--- config.mk ---
export PLATFORM = asap7
export DESIGN_NAME = dual_issue_scheduler
export DESIGN_NICKNAME = d
export VERILOG_FILES = /design/src/rtl/dual_issue_scheduler.sv
export SDC_FILE = /design/constraint.sdc
export NUM_CORES = 1
export LEC_CHECK = 0
export BUFFER_PORTS_ARGS = -buffer_cell BUFx2_ASAP7_75t_R
export CAP_MARGIN = 40
export CORE_MARGIN = 2
export CORE_UTILIZATION = 55
export CORNER = TC
export CTS_BUF_LIST = BUFx16f_ASAP7_75t_R
export DETAILED_ROUTE_END_ITERATION = 8
export PLACE_DENSITY = 0.76
export RECOVER_POWER = 50
export SLEW_MARGIN = 30
export SYNTH_ARGS = -nofsm -noshare
export SYNTH_HDL_FRONTEND = slang
export SYNTH_SLANG_ARGS = --single-unit
export TNS_END_PERCENT = 10
--- constraint.sdc ---
# times in ps, capacitances in fF
create_clock -name clk -period 670 [get_ports clk]
set_input_delay 33.5 -clock clk [delete_from_list [all_inputs] [get_ports clk]]
set_output_delay 33.5 -clock clk [all_outputs]
set_load 1 [all_outputs]
--- src/rtl/dual_issue_scheduler.sv ---
// dual_issue_scheduler
//   Buffered dual-issue scheduler between fetch and two execute lanes.
//   Fetch packets (two {instr, pc} slots each) are queued. The head packet
//   issues to lane0 (older) and lane1 (younger). A pair is split on a RAW
//   hazard, on two loads/stores, or when the older instruction is a JAL.
//   A JAL that issues discards everything younger and raises a registered
//   one-cycle redirect to its target.
//
//   Ports
//     clk, rst_n               clock (rising edge), synchronous active-low reset
//     in_valid/in_ready        fetch packet handshake
//     in_data                  {instr1, pc1, instr0, pc0}, slot0 in the LSBs (older)
//     in_mask                  per-slot valid (2'b10 is illegal)
//     flush                    discard all queued and pending state
//     out_ready                backend accepts both lanes this cycle
//     out0_* / out1_*          lane0 / lane1 issue (valid, pc, instr)
//     redirect_valid/_pc       one-cycle fetch restart at the JAL target
//
//   Build option
//     SCHED_PERF_CNT_EN : adds perf_dual_cnt / perf_single_cnt, counting
//                         dual- and single-issue handshakes (reset only).
module dual_issue_scheduler #(
  parameter int DEPTH = 4,
  parameter int XLEN  = 32
) (
  input  logic                   clk,
  input  logic                   rst_n,
  input  logic                   in_valid,
  output logic                   in_ready,
  input  logic [2*(XLEN+32)-1:0] in_data,
  input  logic [1:0]             in_mask,
  input  logic                   flush,
  input  logic                   out_ready,
  output logic                   out0_valid,
  output logic [XLEN-1:0]        out0_pc,
  output logic [31:0]            out0_instr,
  output logic                   out1_valid,
  output logic [XLEN-1:0]        out1_pc,
  output logic [31:0]            out1_instr,
  output logic                   redirect_valid,
  output logic [XLEN-1:0]        redirect_pc
`ifdef SCHED_PERF_CNT_EN
  ,
  output logic [31:0]            perf_dual_cnt,
  output logic [31:0]            perf_single_cnt
`endif
);

  localparam int PW    = $clog2(DEPTH);
  localparam int CW    = PW + 1;
  localparam int PKT_W = 2 * (XLEN + 32);
  localparam logic [CW-1:0] DEPTH_C = CW'(DEPTH);

  localparam logic [0:0] ST_PAIR   = 1'b0;
  localparam logic [0:0] ST_SECOND = 1'b1;

  localparam logic [6:0] OPC_JAL    = 7'b1101111;
  localparam logic [6:0] OPC_LOAD   = 7'b0000011;
  localparam logic [6:0] OPC_STORE  = 7'b0100011;
  localparam logic [6:0] OPC_BRANCH = 7'b1100011;

  function automatic logic is_jal(input logic [6:0] opc);
    return opc == OPC_JAL;
  endfunction

  function automatic logic is_mem(input logic [6:0] opc);
    return (opc == OPC_LOAD) || (opc == OPC_STORE);
  endfunction

  function automatic logic has_rd(input logic [6:0] opc);
    return (opc != OPC_STORE) && (opc != OPC_BRANCH);
  endfunction

  // J-immediate is 21 bits, sign-extended to XLEN; the add wraps mod 2^XLEN.
  function automatic logic [XLEN-1:0] jal_target(input logic [XLEN-1:0] pc,
                                                 input logic [31:12]     ins);
    logic signed [20:0] imm;
    imm = {ins[31], ins[19:12], ins[20], ins[30:21], 1'b0};
    return pc + XLEN'(imm);
  endfunction

  logic [PKT_W-1:0] q_data [DEPTH];
  logic             q_has1 [DEPTH];
  logic [PW-1:0]    head, tail;
  logic [CW-1:0]    count;
  logic [0:0]       state;
  logic             redir_vld_p1;
  logic [XLEN-1:0]  redir_pc_p1;

  logic [PKT_W-1:0] head_data;
  logic [XLEN-1:0]  pc0, pc1, a_pc;
  logic [31:0]      instr0, instr1, a_instr;
  logic             empty, b_present, raw, jal_a, dual, split;
  logic             issue_hs, jal_hs, squash, push, pop;

  // Head decode: everything below is combinational from the head entry.
  assign head_data = q_data[head];
  assign pc0       = head_data[XLEN-1:0];
  assign instr0    = head_data[XLEN+31:XLEN];
  assign pc1       = head_data[2*XLEN+31:XLEN+32];
  assign instr1    = head_data[PKT_W-1:2*XLEN+32];

  assign empty     = (count == '0);
  assign a_pc      = (state == ST_PAIR) ? pc0 : pc1;
  assign a_instr   = (state == ST_PAIR) ? instr0 : instr1;
  assign b_present = (state == ST_PAIR) && q_has1[head];
  assign jal_a     = is_jal(a_instr[6:0]);

  assign raw = has_rd(a_instr[6:0]) && (a_instr[11:7] != 5'd0) &&
               ((instr1[19:15] == a_instr[11:7]) || (instr1[24:20] == a_instr[11:7]));

  assign dual  = !empty && b_present && !jal_a &&
                 !(is_mem(a_instr[6:0]) && is_mem(instr1[6:0])) && !raw;
  assign split = b_present && !dual;

  assign out0_valid = !empty;
  assign out0_pc    = empty ? '0 : a_pc;
  assign out0_instr = empty ? '0 : a_instr;
  assign out1_valid = dual;
  assign out1_pc    = dual ? pc1 : '0;
  assign out1_instr = dual ? instr1 : '0;

  assign issue_hs = out0_valid && out_ready;
  assign jal_hs   = issue_hs && (jal_a || (dual && is_jal(instr1[6:0])));
  assign pop      = issue_hs && !split;

  // Squash covers the JAL cycle and the redirect cycle; packets accepted
  // then are absorbed so fetch never stalls on a dead path.
  assign squash   = jal_hs || redir_vld_p1;
  assign in_ready = (count < DEPTH_C) || squash;
  assign push     = in_valid && in_ready && !flush && !squash && (in_mask != 2'b00);

  assign redirect_valid = redir_vld_p1;
  assign redirect_pc    = redir_vld_p1 ? redir_pc_p1 : '0;

  // Control state: pointers, occupancy, head FSM, redirect pulse.
  always_ff @(posedge clk) begin
    if (!rst_n || flush) begin
      head         <= '0;
      tail         <= '0;
      count        <= '0;
      state        <= ST_PAIR;
      redir_vld_p1 <= 1'b0;
    end else if (jal_hs) begin
      head         <= '0;
      tail         <= '0;
      count        <= '0;
      state        <= ST_PAIR;
      redir_vld_p1 <= 1'b1;
    end else begin
      redir_vld_p1 <= 1'b0;
      if (push)
        tail <= tail + PW'(1);
      if (issue_hs) begin
        if (split) begin
          state <= ST_SECOND;
        end else begin
          state <= ST_PAIR;
          head  <= head + PW'(1);
        end
      end
      count <= count + CW'(push) - CW'(pop);
    end
  end

  // Data storage and redirect target (registered into the redirect cycle).
  always_ff @(posedge clk) begin
    if (push) begin
      q_data[tail] <= in_data;
      q_has1[tail] <= in_mask[1];
    end
    if (jal_hs)
      redir_pc_p1 <= jal_a ? jal_target(a_pc, a_instr[31:12])
                           : jal_target(pc1, instr1[31:12]);
  end

`ifdef SCHED_PERF_CNT_EN
  always_ff @(posedge clk) begin
    if (!rst_n) begin
      perf_dual_cnt   <= '0;
      perf_single_cnt <= '0;
    end else if (issue_hs) begin
      if (dual)
        perf_dual_cnt <= perf_dual_cnt + 32'd1;
      else
        perf_single_cnt <= perf_single_cnt + 32'd1;
    end
  end
`endif

endmodule

After elaboration in Yosys (flattened, before gate mapping)
Memories as Yosys holds them, arrays and structs flattened. A register that Yosys moved wholly into a read port is not among the register bits. Cells that the tools add are included.

Register bits after elaboration: 41. Bits in writable memories: 516. Bits of input ports: 135. Output and inout port bits: 164. Word-level logic and storage cells: 82. Memories kept: 2.

Memory list: q_data (words 4, width 128, rd ports 1, clocked after memory_dff 1, wr ports 1, RTL line 82) `logic [PKT_W-1:0] q_data [DEPTH];`; q_has1 (words 4, width 1, rd ports 1, clocked after memory_dff 1, wr ports 1, RTL line 83) `logic q_has1 [DEPTH];`.

Add/subtract/negate cells: 6. $lt $le $gt $ge: 1. Equal/unequal tests: 10. Multiplexer cells: 16. Bitwise logic cells: 2. Reduce and logical (&&, ||, !) cells: 39.

Operators by type and width (count): two-way mux 32 bit (8); adder 32 bit (2); logical AND 1 bit (18); == test 7 x 2 -> 1 bit (second input constant) (2); == test 7 x 6 -> 1 bit (second input constant) (2); == test 7 bit (second input constant) (2); == test 5 bit (2); logical NOT 1 bit (9); two-way mux 2 bit (4); logical OR 1 bit (7); != test 7 x 6 -> 1 bit (second input constant) (1); != test 7 bit (second input constant) (1); nonzero test 5 bit (1); adder 2 x 1 -> 2 bit (second input constant) (2); two-way mux 1 bit (4); adder 3 x 1 -> 3 bit (1); logical NOT 3 bit (1); < comparator 3 bit (second input constant) (1); subtractor 3 x 1 -> 3 bit (1); NOT 1 bit (2); AND reduction 2 bit (1); nonzero test 2 bit (1); OR reduction 2 bit (1).

Logic depth before layout (Yosys ltp)
Gate-level depths: netlist (run 1).

Depth in word-level cells: 18. Gate-level depth with buffers: 22. Depth with buffers taken out: 18.

Least setup slack after synthesis (run 1)
OpenSTA, ideal clock, no wires.

Kind: reg-to-reg. Start: register with a tool-made name. End: register redir_pc_p1[28]. Library setup time: 6.8 ps. Arrival time: 624.1 ps. Required time: 663.2 ps. Setup slack: 39.1 ps. Stages on the path, launching flop included: 23. Buffers on the path: 4. Period minus slack after synthesis: 630.9 ps. Path through: DFFHQNx1 > BUFx3 > BUFx6f > BUFx6f > BUFx2 > NAND2x1 > OA211x2 > AO21x1 > AND2x2 > FAx1 > INVx1 > FAx1 > INVx1 > MAJx2 > MAJx2 > AO21x1 > AOI211x1 > NOR2x1 > AO21x1 > OR4x1 > NAND2x1 > AOI22x1 > OA211x2.

RTL lines: end signal, assigned (RTL line 173) `redir_pc_p1 <= jal_a ? jal_target(a_pc, a_instr[31:12])`; end, declared (RTL line 88) `logic [XLEN-1:0] redir_pc_p1;`.

==> qor.log, run 1 <==
qor: floorplan.io-pin-count 299
qor: timing.final-setup-viol-count 1
qor: setup_path.most_numerous_cell_on_the_critical_path AO21x1
qor: layout.register_area 163.1 µm²
qor: timing.timing.final.hold_violations 0
qor: floorplan.core.rowCount 106
qor: timing.final.setup.worst_slack -1.046 ps
qor: cts.htree_num_levels 1
qor: setup_path.crit_path_max_fanout 65
qor: cts.worst_skew_pair_later_pin_latency 89 ps
qor: routing.routed-via-count 32,910
qor: routing.wl_m3 5357 µm
qor: setup_path.critical_path.slowest_cell DFFHQNx3
qor: floorplan.core 822.2 µm²
qor: setup_path.crit-reg2reg-capture redir_pc_p1[28]
qor: global_route.track_usage 12.22%
qor: routing.top_layer M6
qor: cts.tritoncts.num_buffers 31
qor: routing.drc 0
qor: yosys.cell_type_with_the_highest_aggregate_area_in_the_netlist DFFHQNx1
qor: timing.period_needed 671.0 ps
qor: layout.flow.area_growth_from_synthesis 10.66%
qor: outcome.failing_checks negative setup slack
qor: routing.initialDrtViolationCount 888
qor: setup_path.setup_crit_start_kind flip-flop
qor: power_and_ir_drop.cell_internal_pwr 2.116 mW
qor: place.detailedPlace.worstSlack 30.44 ps
qor: global_route.grt.overflow.total 0
qor: place.hpwlAfterDp 8482 µm
qor: timing.share_of_the_clock_period_used_by_the_worst_path 100.2%
qor: yosys.synth_seq_cells 559
qor: yosys.synth-main-ff-cell DFFHQNx1
qor: floorplan.dieHeight 32.81 µm
qor: timing.worst-slew-pin-transition 244.4 ps
qor: power_and_ir_drop.worst_ir_drop_vdd 3.039 mV
qor: yosys.syn_avg_cell_area 0.1292 µm²
qor: cts.tritoncts_clock_tree built
qor: timing.timing.clock.skew 13.74 ps
qor: power_and_ir_drop.clock_power_share 24.0%
qor: routing.totalWireLength 11,490 µm
qor: cts.clock_tree.root_cell BUFx16f
qor: cts.cts-root-to-sink-buffers 3
qor: timing.clock.fmax 1490 MHz
qor: layout.nets 4,137
qor: yosys.synth_cell_type_count 44
qor: cts.clock-sinks 559
qor: floorplan.dieArea 0.001076 mm²
qor: layout.drive_above_1_share 46.51%
qor: routing.route.antenna.remaining_nets 0
qor: routing.drt_pass1_iterations 4
qor: yosys.synthTopCellsByArea DFFHQNx1 (36%), NOR2x1 (11%), AO21x2 (8.5%)
qor: setup_path.path_cells BUFx10 > BUFx24 > AO21x1 > AND2x2 > FAx1 > INVx1 > FAx1 > INVx1 > MAJx2 > MAJx2 > AO21x1 > AOI211x1 > NOR2x1 > AO21x1 > OR4x1 > NAND2x1 > AOI22x1 > OA211x2
qor: setup_path.slack_of_the_worst_reg_to_reg_path -1 ps
qor: setup_path.arrival_time_at_the_worst_endpoint 746 ps
qor: floorplan.start_util 55.52%
qor: job.maxCapViolations 0
qor: power_and_ir_drop.p_seq_share 42.4%
qor: power_and_ir_drop.finalPower 3.032 mW
qor: routing.detailroute.wirelength.m4 1643 µm
qor: layout.footprint_of_the_multi_input_gates 256.0 µm²
qor: power_and_ir_drop.comb_power_share 33.6%
qor: yosys.synth_cells 3,532
qor: floorplan.die_w 32.81 µm
qor: layout.count_of_fill_cells_added_during_filler_insertion 4,440
qor: outcome.run_status finished with violations
qor: layout.n_antenna_cell 0
qor: worst_hold_path.hold_depth 4
qor: power_and_ir_drop.net_switching_power_figure 0.9150 mW
qor: routing.via_per_inst 7.673
qor: power_and_ir_drop.cellPowerDensity 6001 mW/mm²
qor: global_route.global_route_wire_length_before_repair 16,750 µm
qor: setup_path.critPathCaptureType flip-flop
qor: yosys.synth-async-reset-ratio 0%
qor: global_route.first_global_vias 28,870
qor: setup_path.ff2ff_path_depth 18
qor: power_and_ir_drop.power.static_leakage 484.0 nW
qor: cts.clkSlewWorstSetupHoldPaths 21 ps
qor: timing.max-slew-margin-rel 23.63%
qor: routing.wl_per_cell 2.680 µm
qor: setup_path.crit_type flip-flop to flip-flop
qor: worst_hold_path.holdCritPathClass input port to flip-flop
qor: yosys.synth.cell_area 456.5 µm²
qor: setup_path.critical_path.endpoint redir_pc_p1[28]
qor: yosys.synth.yosys.seq_area_share 35.71%
qor: setup_path.required 745 ps
qor: yosys.ys.warnings.count 1
qor: routing.routedLengthm2 4086 µm
qor: place.gp_congestion 0.6244
qor: timing.finalMaxSlewViolations 0
qor: yosys.synthDominantCellAreaShare 35.71%
qor: place.port-buffer-count 298
qor: power_and_ir_drop.switching_share 30.18%
qor: global_route.grt_start_max_net_pins 125
qor: timing.rsz0062_at_grt true
qor: setup_path.slowest_delay 79 ps
qor: yosys.synthesis.nets 3,671
synthesized netlist by cell type, types with 3 or more instances:
library cell / count
AOI22x1: 25
OA211x2: 185
XOR2x2: 54
OAI21x1: 75
AND3x1: 52
AOI211x1: 12
XNOR2x2: 70
MAJx2: 24
BUFx12f: 42
AO21x2: 380
AND4x1: 17
BUFx3: 75
AO21x1: 291
DFFHQNx1: 559
AO31x2: 5
AOI221x1: 3
FAx1: 4
OR3x1: 57
AOI21x1: 22
NAND2x1: 203
NAND3x1: 5
AO32x1: 9
INVx1: 197
AND5x1: 6
OA21x2: 45
NOR2x1: 579
OAI22x1: 4
OR4x1: 9
NOR3x1: 5
BUFx2: 115
AO221x1: 10
AND2x2: 238
AO22x1: 15
OR2x2: 88
OA22x2: 5
BUFx4f: 7
BUFx6f: 15
AO211x2: 19
worst max-delay path: cells and delay by family (launching register included):
| kind | cells | cell delay [ps] |
|---|---|---|
| buf+inv | 4 | 141 |
| fa+ha+maj | 4 | 110 |
| simple gates | 4 | 112 |
| flops | 1 | 79 |
| compound gates | 6 | 172 |
layout by cell type (no fill, tap or decap), drive strengths merged, types with 7 or more instances in the layout:
master,Yosys,layout
AO21,671,671
OAI21,75,75
AND3,53,53
XNOR2,70,70
OA21,45,45
MAJ,24,24
AOI22,25,25
AND4,17,17
AOI21,22,22
INV,197,219
AND5,7,7
NOR2,579,579
AO211,19,19
OR4,9,9
BUF,254,720
AO32,9,9
AND2,238,238
NAND2,203,203
AO221,10,10
XOR2,54,54
AOI211,12,12
OR3,57,57
OR2,88,88
AO22,15,15
OA211,185,185
DFFHQN,559,559
registers in the layout, summed over array words and instances (netlist names), named ones only:
name	cells
count	3
head	2
q_data	512
q_has1	4
redir_pc_p1	32
redirect_valid	1
state	1
tail	2
cell type report:
type                    instances  area share, %
clock buffers                  33          2.095
repair buffers                687          11.16
clock inverters                25         0.5282
inverters                     197          1.729
well taps                     266          1.535
multi-input cells            2522          50.67
flip-flops and latches        559          32.28
power groups by stage:
stage,logic (mW),registers (mW),clock network [mW]
final,1.02,1.29,0.726
after global routing,1.06,1.29,0.757
after CTS,1.01,1.29,0.728
after detailed placement,0.973,1.32,0
after global placement,0.967,1.32,0
after floorplan,0.838,1.31,0
repair_timing:
item | CTS | global route
gates resized for setup | 0 | 10
setup endpoints to repair | 0 | 92
hold buffers | 285 | 0
setup buffers | 0 | 2
hold endpoints to repair | 517 | 0
layer usage:
metal | vias up | GRT usage [%]
M1 | 12740 | -
M2 | 17780 | 28.29
M3 | 2117 | 24.24
M4 | 264 | 4.602
M5 | 6 | 2.462
M6 | 0 | 0
M7 | - | 0
how the worst min path moves through the flow:
stage	startpoint	to
CTS	in_data[103]	q_data[1][103]
finish	in_data[3]	q_data[2][3]
floorplan	rst_n	redirect_valid
detailed placement	rst_n	redirect_valid
global route	in_data[84]	q_data[0][84]
global placement	rst_n	redirect_valid
logic make-up (layout without fill, tap and decap cells):
logic type                 count (synthesis)  count (layout)  share of synthesized area (%)
and+or+nand+nor                         1262            1262                          24.54
AOI/OAI and AO/OA                       1108            1108                          26.29
DFF                                      559             559                          35.71
buffers and inverters                    451             942                          8.234
xor gates and xnor gates                 124             124                          4.357
adders and majority gates                 28              28                         0.8688
metrics by stage:
step / utilization [%] / setup TNS [ps] / std cells / area (µm²) / hold slack (ps)
2_1_floorplan: - / 0 / 3532 / 456.5 / 36.06
3_3_place_gp: 57.09 / 0 / 3940 / 469.4 / 51.39
3_5_place_dp: 57.11 / 0 / 3941 / 469.6 / 51.68
4_1_cts: 61.25 / 0 / 4284 / 503.6 / 0.02623
5_1_grt: 61.44 / -36.74 / 4289 / 505.2 / 2.396
6_report: 61.44 / -1.046 / 4289 / 505.2 / 5.171
Power figures use the tool's default switching activity.
==> inputs of run 2 (changes only) <==
--- a/config.mk
+++ b/config.mk
@@ -12,6 +12,7 @@
 export CORNER = TC
 export CTS_BUF_LIST = BUFx16f_ASAP7_75t_R
 export DETAILED_ROUTE_END_ITERATION = 8
+export GPL_TIMING_DRIVEN = 0
 export PLACE_DENSITY = 0.76
 export RECOVER_POWER = 50
 export SLEW_MARGIN = 30
==> qor.log, run 2 (synthesized netlist as in run 1, its figures left out) <==
qor: outcome.run_status finished with violations
qor: outcome.failing_checks negative setup slack
qor: layout.n_antenna_cell 0 [unchanged]
qor: setup_path.worst_path_dominant_cell_family simple AND/OR/NAND/NOR gates
qor: routing.drt_pass1_iterations 4 [unchanged]
qor: setup_path.crit-reg2reg-capture q_data[3][110]
qor: timing.max-slew-margin-rel 69.00% [+45 points]
qor: power_and_ir_drop.worst_ir_drop_vdd 3.429 mV [+13%]
qor: layout.postLayoutCellArea 526.9 µm² [+4.3%]
qor: timing.timing.setup.tns -4.723 ps [-3.677 ps]
qor: layout.nets 4,338 [+4.9%]
qor: job.maxCapViolations 0 [unchanged]
qor: global_route.grt_start_max_net_pins 24 [-81%]
qor: setup_path.slowest_delay 77 ps [-2 ps]
qor: setup_path.crit_path_max_fanout 10 [-85%]
qor: routing.wl_per_cell 3.199 µm [+19%]
qor: layout.drive_above_1_share 49.08% [+2.6 points]
qor: cts.cts-root-to-sink-buffers 3 [unchanged]
qor: power_and_ir_drop.cellPowerDensity 5765 mW/mm² [-3.9%]
qor: timing.period_needed 671.6 ps [+0.5988 ps]
qor: layout.flow.area_growth_from_synthesis 15.43%
qor: layout.top_register q_data
qor: timing.fin_worst_hold_slack 2.658 ps [-2.513 ps]
qor: routing.route.antenna.remaining_nets 0 [unchanged]
qor: floorplan.dieHeight 32.81 µm [unchanged]
qor: timing.finalMaxSlewViolations 0 [unchanged]
qor: timing.final.setup.worst_slack -1.645 ps [-0.5988 ps]
qor: setup_path.slack_of_the_worst_reg_to_reg_path -2 ps [about the same]
qor: global_route.first_global_vias 31,150 [+7.9%]
qor: place.gp_congestion 0.6466 [+3.6%]
qor: layout.count_of_fill_cells_added_during_filler_insertion 4,547 [+2.4%]
qor: floorplan.core.rowCount 106 [unchanged]
qor: setup_path.path_cells BUFx6f > BUFx3 > BUFx4f > OR2x2 > OAI21x1 > AO21x1 > OA21x2 > XNOR2x2 > AND5x1 > OA211x2 > OR5x2 > AO21x1 > BUFx6f > AND3x4 > AND3x1 > BUFx6f > BUFx12f > BUFx12f > NOR2x1 > AO21x2
qor: place.place.detailed.instances 4,096 [+3.9%]
qor: power_and_ir_drop.finalPower 3.038 mW [+0.21%]
qor: global_route.track_usage 15.27% [+3.1 points]
qor: setup_path.setup_crit_start_kind flip-flop
qor: global_route.global_route_wire_length_before_repair 19,950 µm [+19%]
qor: timing.worst-slew-pin-transition 99.21 ps [-145.2 ps]
qor: setup_path.crit_type flip-flop to flip-flop
qor: place.hpwlAfterDp 10,930 µm [+29%]
qor: setup_path.ff2ff_path_depth 20 [+2]
qor: timing.timing.final.hold_violations 0 [unchanged]
qor: timing.clock.fmax 1489 MHz [about the same]
qor: setup_path.most_numerous_cell_on_the_critical_path BUFx6f
qor: place.port-buffer-count 298 [unchanged]
qor: layout.layout_commonest_cell BUFx2
qor: timing.share_of_the_clock_period_used_by_the_worst_path 100.2% [about the same]
qor: layout.layout_top_registers q_data (512), redir_pc_p1 (32), q_has1 (4)
qor: cts.clkSlewWorstSetupHoldPaths 17 ps [-4 ps]
qor: worst_hold_path.worstHoldStart in_data[10]
qor: cts.clock_tree.root_cell BUFx16f
qor: timing.rsz0062_at_grt true
qor: layout.stdcell_count 4,484 [+4.5%]
qor: floorplan.die_w 32.81 µm [unchanged]
qor: routing.initialDrtViolationCount 829 [-6.6%]
qor: setup_path.crit_buf_inv 7 [+3]
qor: timing.final-setup-viol-count 6 [+5]
qor: setup_path.required 741 ps [-4 ps]
qor: power_and_ir_drop.power.static_leakage 535.0 nW [+11%]
qor: cts.tritoncts.num_buffers 31 [unchanged]
qor: layout.largest_reg_flops 512 [unchanged]
qor: layout.most-common-layout-cells BUFx2 (680), NOR2x1 (579), DFFHQNx1 (558), AO21x2 (389), AO21x1 (282)
qor: worst_hold_path.hold_depth 4 [unchanged]
qor: setup_path.critical_path.slowest_cell DFFHQNx2
qor: floorplan.core 822.2 µm² [unchanged]
qor: routing.drc 0 [unchanged]
qor: floorplan.dieArea 0.001076 mm² [unchanged]
qor: cts.tritoncts_clock_tree built
qor: routing.routed-via-count 36,020 [+9.5%]
qor: cts.clock-sinks 559 [unchanged]
qor: setup_path.critPathCaptureType flip-flop
qor: cts.worst_skew_pair_later_pin_latency 90 ps [about the same]
qor: floorplan.start_util 55.52% [unchanged]
qor: worst_hold_path.whs_endpoint q_data[1][10]
qor: routing.totalWireLength 14,350 µm [+25%]
qor: place.dpl_cell_area 486.0 µm² [+3.5%]
qor: global_route.grt.overflow.total 0 [unchanged]
qor: routing.via_per_inst 8.033 [+4.7%]
qor: cts.htree_num_levels 1 [unchanged]
qor: floorplan.io-pin-count 299 [unchanged]
qor: timing.timing.clock.skew 11.93 ps [-1.806 ps]
qor: worst_hold_path.holdCritPathClass input port to flip-flop
qor: setup_path.arrival_time_at_the_worst_endpoint 743 ps [-3 ps]
==> run 2: cell count changes in the layout (fill, tap and decap cells not counted), sizes merged <==
cell     previous run  this run
INV               219       216
CKINVDC             3         1
BUF               720       920
==> run 2: worst max-delay path by stage <==
stage | from | end | slack, ps | depth (start not counted)
6_report | flip-flop | q_data[3][110] | -2 | 20
5_1_grt | flip-flop | redir_pc_p1[28] | -6 | 22
4_1_cts | flip-flop | redir_pc_p1[28] | -0.5 | 21
3_5_place_dp | flip-flop | redir_pc_p1[28] | -63 | 21
3_3_place_gp | flip-flop | redir_pc_p1[28] | -60 | 21
2_1_floorplan | flip-flop | redir_pc_p1[28] | 39 | 22
==> run 2: tightest hold or removal path, delay by kind of cell <==
kind / cells / cell delay [ps]
AO/OA/AOI/OAI: 1 / 21
buffers and inverters: 3 / 52
==> run 2: stage by stage <==
stage	utilization, %	setup slack, ps
final	64.09	-1.645
after global routing	64.09	-6.350
after CTS	63.44	-0.5379
after detailed placement	59.11	-63.32
after global placement	59.11	-60.28
after floorplan	-	39.12
==> run 2: metal layers <==
metal  global-route usage, %  vias to the layer above  wire, µm
M1                         -                    13140         -
M2                     34.09                    19530      4787
M3                     29.84                     2978      6544
M4                     6.257                      346      2260
M5                     4.495                       24       730
M6                    0.1194                        4        22
M7                         0                        -         0
==> run 2: final cells by class <==
type / count / area (µm²) / area share, %
tap: 266 / 7.757 / 1.472
sequential: 559 / 163.0 / 30.94
inverter: 197 / 8.631 / 1.638
clock buffer: 32 / 10.26 / 1.948
clock inverter: 20 / 1.720 / 0.3265
multi-input combinational: 2522 / 256.2 / 48.62
timing repair buffer: 635 / 47.40 / 8.996
buffer: 253 / 31.96 / 6.065
==> run 2: what timing repair did <==
action / CTS / global route
pin swaps: 8 / 20
setup endpoints to repair: 489 / 415
setup buffers: 10 / 32
endpoints found under the hold margin: 517 / 0
gates cloned: 1 / 5
hold buffers: 289 / 0
resized for setup: 63 / 46
==> run 2: report_power, final <==
group | internal (mW) | total [mW] | leakage (nW) | switching [mW]
Sequential | 1.19 | 1.29 | 123 | 0.0973
Combinational | 0.589 | 1.05 | 394 | 0.461
Clock | 0.340 | 0.701 | 18.0 | 0.361
Total | 2.12 | 3.04 | 535 | 0.919
